===== config.mk =====
export PLATFORM = asap7
export DESIGN_NAME = cube_link_receiver
export DESIGN_NICKNAME = d
export VERILOG_FILES = /design/src/rtl/cube_link_receiver.sv
export SDC_FILE = /design/constraint.sdc
export NUM_CORES = 2
export LEC_CHECK = 0
export ABC_AREA = 1
export CAP_MARGIN = 25
export CELL_PAD_IN_SITES_DETAIL_PLACEMENT = 0
export CELL_PAD_IN_SITES_GLOBAL_PLACEMENT = 2
export CORE_ASPECT_RATIO = 1.4
export CORE_MARGIN = 0.75
export CORE_UTILIZATION = 35
export CORNER = TC
export CTS_CLUSTER_SIZE = 12
export DETAILED_ROUTE_END_ITERATION = 8
export DONT_BUFFER_PORTS = 1
export GPL_ROUTABILITY_DRIVEN = 1
export PLACE_DENSITY_LB_ADDON = 0.1
export REMOVE_ABC_BUFFERS = 1
export SETUP_SLACK_MARGIN = 15.0
export SKIP_CTS_REPAIR_TIMING = 1
export SYNTH_ARGS = -nofsm -noshare
export SYNTH_HDL_FRONTEND = slang
export SYNTH_SLANG_ARGS = --single-unit

===== constraint.sdc =====
# times in ps, capacitances in fF
create_clock -name clk -period 5840 [get_ports clk]
set_clock_uncertainty 20 [all_clocks]
set_input_delay 0 -clock clk [delete_from_list [all_inputs] [get_ports clk]]
set_output_delay 0 -clock clk [all_outputs]
set_load 5 [all_outputs]

===== src/rtl/cube_link_receiver.sv =====
// Cube panel link receiver: oversamples the link, deserializes 12 lanes, captures one row frame per latch.
// Define CUBE_RX_GLITCH_FILTER_EN to require two matching samples before accepting serial_clk/latch edges.
module cube_link_receiver #(
   parameter int CHAIN_LEN = 64,
   parameter int CNT_W     = 16
) (
   input  logic                   clk,
   input  logic                   reset,
   input  logic                   serial_clk,
   input  logic                   latch_enable,
   input  logic                   output_enable_n,
   input  logic [3:0]             serial_data_red,
   input  logic [3:0]             serial_data_green,
   input  logic [3:0]             serial_data_blue,
   input  logic [15:0]            row_select_n,
   output logic                   frame_valid,
   input  logic                   frame_ready,
   output logic [4*CHAIN_LEN-1:0] data_red,
   output logic [4*CHAIN_LEN-1:0] data_green,
   output logic [4*CHAIN_LEN-1:0] data_blue,
   output logic [3:0]             row_index,
   output logic [CNT_W-1:0]       on_time,
   output logic                   length_error,
   output logic                   row_error,
   output logic [7:0]             overrun_count
);
   localparam int BC_W = $clog2(CHAIN_LEN) + 2;
   localparam int PW   = 31;
   // Pin bundle: [30:15] row_n, 14 oe_n, 13 latch, 12 sclk, [11:8] blue, [7:4] green, [3:0] red
   localparam logic [PW-1:0] PIN_IDLE = {16'hFFFF, 1'b1, 1'b0, 1'b0, 12'h000};

   typedef enum logic [1:0] {ST_IDLE = 2'd0, ST_SHIFT = 2'd1, ST_CAPTURE = 2'd2} state_t;
   state_t state_q, state_d;

   logic [PW-1:0] pins, sync1_q, sync1_d, sync2_q, sync2_d, sync3_q, sync3_d;
   logic [1:0] prev_q, prev_d, rise;
   logic sclk_rise, latch_rise, capture;
   logic [3:0][CHAIN_LEN-1:0] sr_red_q, sr_red_d, sr_green_q, sr_green_d, sr_blue_q, sr_blue_d;
   logic [BC_W-1:0] bit_cnt_q, bit_cnt_d;
   logic [CNT_W-1:0] on_cnt_q, on_cnt_d;
   logic [15:0] row_low;
   logic [3:0] row_idx;
   logic row_bad;
   logic valid_q, valid_d, len_err_q, len_err_d, row_err_q, row_err_d;
   logic [4*CHAIN_LEN-1:0] red_q, red_d, green_q, green_d, blue_q, blue_d;
   logic [3:0] row_index_q, row_index_d;
   logic [CNT_W-1:0] on_time_q, on_time_d;
   logic [7:0] ovr_q, ovr_d;

   assign pins = {row_select_n, output_enable_n, latch_enable, serial_clk,
                  serial_data_blue, serial_data_green, serial_data_red};

   always_comb begin
      sync1_d = pins;
      sync2_d = sync1_q;
      sync3_d = sync2_q;
      prev_d  = sync3_q[13:12];
   end

`ifdef CUBE_RX_GLITCH_FILTER_EN
   // Filtered level only follows after two equal samples; an edge fires once on that transition.
   logic [1:0] filt_q, filt_d;
   always_comb begin
      filt_d = filt_q;
      for (int i = 0; i < 2; i++) begin
         if (sync3_q[12+i] == prev_q[i]) filt_d[i] = sync3_q[12+i];
      end
   end
   always_ff @(posedge clk or posedge reset) begin
      if (reset) filt_q <= 2'b00;
      else       filt_q <= filt_d;
   end
   assign rise = sync3_q[13:12] & prev_q & ~filt_q;
`else
   assign rise = sync3_q[13:12] & ~prev_q;
`endif

   assign sclk_rise  = rise[0];
   assign latch_rise = rise[1];

   always_ff @(posedge clk or posedge reset) begin
      if (reset) state_q <= ST_IDLE;
      else       state_q <= state_d;
   end

   always_comb begin
      state_d = state_q;
      case (state_q)
         ST_IDLE: begin
            if (latch_rise)     state_d = ST_CAPTURE;
            else if (sclk_rise) state_d = ST_SHIFT;
         end
         ST_SHIFT:   if (latch_rise) state_d = ST_CAPTURE;
         ST_CAPTURE: state_d = ST_IDLE;
         default:    state_d = ST_IDLE;
      endcase
   end

   always_comb begin
      capture = (state_q == ST_CAPTURE);
   end

   // A shift in the same cycle as the latch edge lands before CAPTURE reads the registers.
   always_comb begin
      sr_red_d   = sr_red_q;
      sr_green_d = sr_green_q;
      sr_blue_d  = sr_blue_q;
      bit_cnt_d  = bit_cnt_q;
      on_cnt_d   = on_cnt_q;
      if (sclk_rise) begin
         for (int k = 0; k < 4; k++) begin
            sr_red_d[k]   = {sr_red_q[k][CHAIN_LEN-2:0],   sync3_q[k]};
            sr_green_d[k] = {sr_green_q[k][CHAIN_LEN-2:0], sync3_q[4+k]};
            sr_blue_d[k]  = {sr_blue_q[k][CHAIN_LEN-2:0],  sync3_q[8+k]};
         end
         if (bit_cnt_q != '1) bit_cnt_d = bit_cnt_q + BC_W'(1);
      end
      if (!sync3_q[14] && on_cnt_q != '1) on_cnt_d = on_cnt_q + CNT_W'(1);
      if (capture) begin
         bit_cnt_d = '0;
         on_cnt_d  = '0;
      end
   end

   always_comb begin
      row_low = ~sync3_q[30:15];
      row_idx = 4'd0;
      for (int i = 15; i >= 0; i--) begin
         if (row_low[i]) row_idx = 4'(i);
      end
      row_bad = (row_low == 16'd0) || ((row_low & (row_low - 16'd1)) != 16'd0);
   end

   // Handshake: a frame is held until accepted; captures arriving while held and not accepted are dropped.
   always_comb begin
      valid_d     = valid_q;
      red_d       = red_q;
      green_d     = green_q;
      blue_d      = blue_q;
      row_index_d = row_index_q;
      on_time_d   = on_time_q;
      len_err_d   = len_err_q;
      row_err_d   = row_err_q;
      ovr_d       = ovr_q;
      if (valid_q && frame_ready) valid_d = 1'b0;
      if (capture) begin
         if (!valid_q || frame_ready) begin
            valid_d     = 1'b1;
            red_d       = sr_red_q;
            green_d     = sr_green_q;
            blue_d      = sr_blue_q;
            row_index_d = row_idx;
            on_time_d   = on_cnt_q;
            len_err_d   = (bit_cnt_q != BC_W'(CHAIN_LEN));
            row_err_d   = row_bad;
         end else if (ovr_q != 8'hFF) begin
            ovr_d = ovr_q + 8'd1;
         end
      end
   end

   always_ff @(posedge clk or posedge reset) begin
      if (reset) begin
         sync1_q     <= PIN_IDLE;
         sync2_q     <= PIN_IDLE;
         sync3_q     <= PIN_IDLE;
         prev_q      <= 2'b00;
         sr_red_q    <= '0;
         sr_green_q  <= '0;
         sr_blue_q   <= '0;
         bit_cnt_q   <= '0;
         on_cnt_q    <= '0;
         valid_q     <= 1'b0;
         red_q       <= '0;
         green_q     <= '0;
         blue_q      <= '0;
         row_index_q <= 4'd0;
         on_time_q   <= '0;
         len_err_q   <= 1'b0;
         row_err_q   <= 1'b0;
         ovr_q       <= 8'd0;
      end else begin
         sync1_q     <= sync1_d;
         sync2_q     <= sync2_d;
         sync3_q     <= sync3_d;
         prev_q      <= prev_d;
         sr_red_q    <= sr_red_d;
         sr_green_q  <= sr_green_d;
         sr_blue_q   <= sr_blue_d;
         bit_cnt_q   <= bit_cnt_d;
         on_cnt_q    <= on_cnt_d;
         valid_q     <= valid_d;
         red_q       <= red_d;
         green_q     <= green_d;
         blue_q      <= blue_d;
         row_index_q <= row_index_d;
         on_time_q   <= on_time_d;
         len_err_q   <= len_err_d;
         row_err_q   <= row_err_d;
         ovr_q       <= ovr_d;
      end
   end

   assign frame_valid   = valid_q;
   assign data_red      = red_q;
   assign data_green    = green_q;
   assign data_blue     = blue_q;
   assign row_index     = row_index_q;
   assign on_time       = on_time_q;
   assign length_error  = len_err_q;
   assign row_error     = row_err_q;
   assign overrun_count = ovr_q;
endmodule


==> summary by stage <==
Outcome
The flow ran to the end, but the final reports show violations. The checks that failed: slew limit.

Critical path
STA puts the critical path data arrival time at 846 ps. The logic depth of the worst register-to-register path is 9. The critical path endpoint category is a flip-flop. The critical path is of the flip-flop to flip-flop type.

The worst path required time is 5919 ps. The startpoint type of the worst setup path is a flip-flop. Along the worst path, the maximum fanout reaches 89.

Global routing
The total routing resource utilization after global routing is 9.90%. Global routing finished with a remaining overflow of 0. The number of global-route vias before repair came to 58348. Entering global routing, the biggest net connects 156 pins. The first global-routing pass estimated 38.9 mm of wire.

Final layout
The number of nets in the final layout is 8991. Relative to the synthesized area, the layout overhead comes to 16.1%. The top cell types in the final layout, fill and taps aside, are 1688 x DFFASRHQNx1, 1688 x TIEHIx1, 1662 x INVx1. Of the cells placed in the final design, the portion with a size suffix greater than 1 is 7.45%. Once layout is done, the placed cells without fillers occupy 1210 um^2. The number of diodes added for antenna fixing is 0. The count of filler cells inserted in the layout is 14881.

Routing
The final layout contains routed wiring with a total length of 27.3 mm. The remaining antenna violation count is 0. The total length of routed M3 wires is 12.3 mm. The number of vias after detailed routing is 69271.

The length of routed M4 wiring is 3.80 mm. The number of vias per cell after detailed routing is 7.25. After detailed routing, the number of remaining DRC violations is 0. The starting DRC count in detailed routing is 1857. The total routed wire length on the M2 layer is 10.7 mm. The pre-antenna-repair detailed-routing pass consisted of 6 iterations. After detailed routing, the average wire length per cell comes to 2.86 um.

STA
The slew at the pin closest to its max-slew limit is 336 ps. The total setup violations reported at the end of the flow is 0. Setup repair after global routing left no endpoint under its margin. The smallest clock period supported by the final layout is computed as 768 ps.

The count of endpoints failing hold in the final timing report was 0. The maximum clock frequency is 1.30 GHz. The number of pins exceeding their max-slew limit in the final report was 29. The worst path uses 13.1% of the clock period. The max-slew headroom at the worst pin is -4.99%. After layout, the worst setup slack is 5072 ps.

Floorplanning
The starting density of the core is 35.1%. The core footprint is 2980 um^2. From left edge to right edge, the die measures 47.7 um.

The vertical die dimension is 66.2 um. The initialized floorplan defines 239 standard-cell rows. The I/O pin count is 833.

The die footprint is 3160 um^2.

Logic synthesis
The biggest area contributor in the post-synthesis netlist is DFFASRHQNx1. In this run, distinct cell masters in the synthesized netlist total 34. After synthesis, the cell types taking the most area are DFFASRHQNx1 61%, AO21x1 13%, AND3x1 13%.

The netlist area before placement is 1050 um^2. Of the post-synthesis cell area, the dominant cell type holds 61.2%. The synthesized design contains 1688 register bits. The instance count of the mapped netlist is 7185.

The fraction of the yosys area taken by sequential cells is 61.2%. For this run, the number of Yosys warnings is 1. In this run the mean area of a mapped cell was 0.146 um^2.

Power
The total leakage power is 856 nW. The total power density per cell area is 618 nW/um^2. The overall power is 0.000750 W. Across the VDD grid, the largest voltage drop is 0.000291 V.

Placed design
After detailed placement, the total cell area comes to 1110 um^2. The worst slack at placement is 5109 ps. The number of port buffers is 0. The final RePlAce weighted congestion is 0.542. The half-perimeter wire length of the detailed placement result is 16.5 mm.

Clock tree
The clock tree from TritonCTS is done. Counting the buffers created by CTS gives 166. The H-tree was split into 4 levels. CTS saw 1688 sinks. For the worst-skew pair, the clock arrives at the later sink with an insertion delay of 126 ps.

The root cell of the clock tree is BUFx16f. The clock tree buffer depth is 4. The CTS clock-pin slew for the worst setup and hold paths is 12 ps.

Worst hold path
The min-delay analysis places its worst path in the category primary input to async pin.

Run
The max-cap check violation count is 0.
-- per-stage QoR --
stage,util [%],hold WS (ps),std cells,setup TNS (ps)
after floorplan,-,-30.4,8354,-33368
after global placement,37.2,-30.3,9025,0
after detailed placement,37.2,-30.3,9026,0
after CTS,39.7,-191,9200,0
after global routing,40.8,-0.104,9561,0
final,40.8,8.93,9561,0
-- cell type report --
type / instances / area, um^2 / area share (%)
clock buffer: 170 / 71.9 / 5.92
clock inverter: 4 / 0.816 / 0.0672
tap: 598 / 17.4 / 1.44
tie: 1688 / 73.8 / 6.08
inverter: 1670 / 73.5 / 6.05
sequential: 1688 / 640 / 52.7
multi-input combinational: 3308 / 295 / 24.3
timing repair buffer: 435 / 42.3 / 3.49
-- cell usage after synthesis --
cell         instances
AND2x2              10
AND3x1            1532
AND4x1               3
AO21x1            1571
AO221x1              1
AO22x1               2
AO32x1               2
AOI21x1             18
AOI22x1              2
BUFx12f              1
BUFx2              511
BUFx3                4
BUFx6f               2
DFFASRHQNx1       1688
INVx1             1666
INVx2                3
INVx8                1
NAND2x1             30
NAND2x2              4
NAND3x1              6
NAND3x2              6
NOR2x1              62
NOR2x2               7
NOR3x1               5
NOR3x2               1
OA211x2              1
OA21x2               9
OAI21x1             17
OAI22x1              2
OR2x2                1
OR3x1                2
OR4x1                2
TIEHIx1              1
XOR2x2              12
-- routing by layer --
metal  track usage, %  part of all wire, %
M2               23.4                   39
M3               18.3                   45
M4               6.20                   14
M5               1.35                  2.0
M6                  0                0.044
M7                  0                    0
-- power breakdown --
group / switching (W) / internal (W) / leakage (nW) / total, W
clock: 0.000134 / 0.000279 / 118 / 0.000413
sequential: 0.00000629 / 0.000230 / 245 / 0.000237
combinational: 0.0000754 / 0.0000246 / 493 / 0.000100
-- state kept, by name, indices dropped and copies added (netlist names) --
signal / count
sync1_q: 31
data_blue: 256
sr_red_q: 256
overrun_count: 8
sr_green_q: 256
on_time: 16
length_error: 1
state_q: 2
row_error: 1
data_red: 256
on_cnt_q: 16
row_index: 4
data_green: 256
sr_blue_q: 256
prev_q: 2
sync2_q: 31
bit_cnt_q: 8
frame_valid: 1
sync3_q: 31
-- worst paths after layout --
| path | startpoint | to | slack [ps] |
|---|---|---|---|
| worst min-delay path | reset | sr_red_q[116] | 9 |
| min in group clk | row_select_n[10] | sync1_q[25] | 13 |
| worst max-delay path | state_q[0] | data_green[21] | 5072 |
| worst min register to register | sync2_q[6] | sync3_q[6] | 16 |
| max in group asynchronous | reset | sr_green_q[206] | 5203 |
| worst max register to register | state_q[0] | data_green[21] | 5072 |
-- kinds of logic after synthesis --
kind of cell | synth area share [%]
buffers and inverters | 10.6
flip-flops | 61.2
AND/OR/NAND/NOR | 14.3
AO/OA/AOI/OAI | 13.7
XOR/XNOR | 0.184
other | 0.00418
-- critical path, stage by stage, from the launching register on --
cell and delay (ps):
DFFASRHQNx1 55, INVx1 21, NOR2x2 37, INVx2 90, NOR2x2 60, INVx8 41, BUFx6f 46, BUFx3 84
BUFx3 78, AO21x1 41
(Power assumes the default switching activity.)
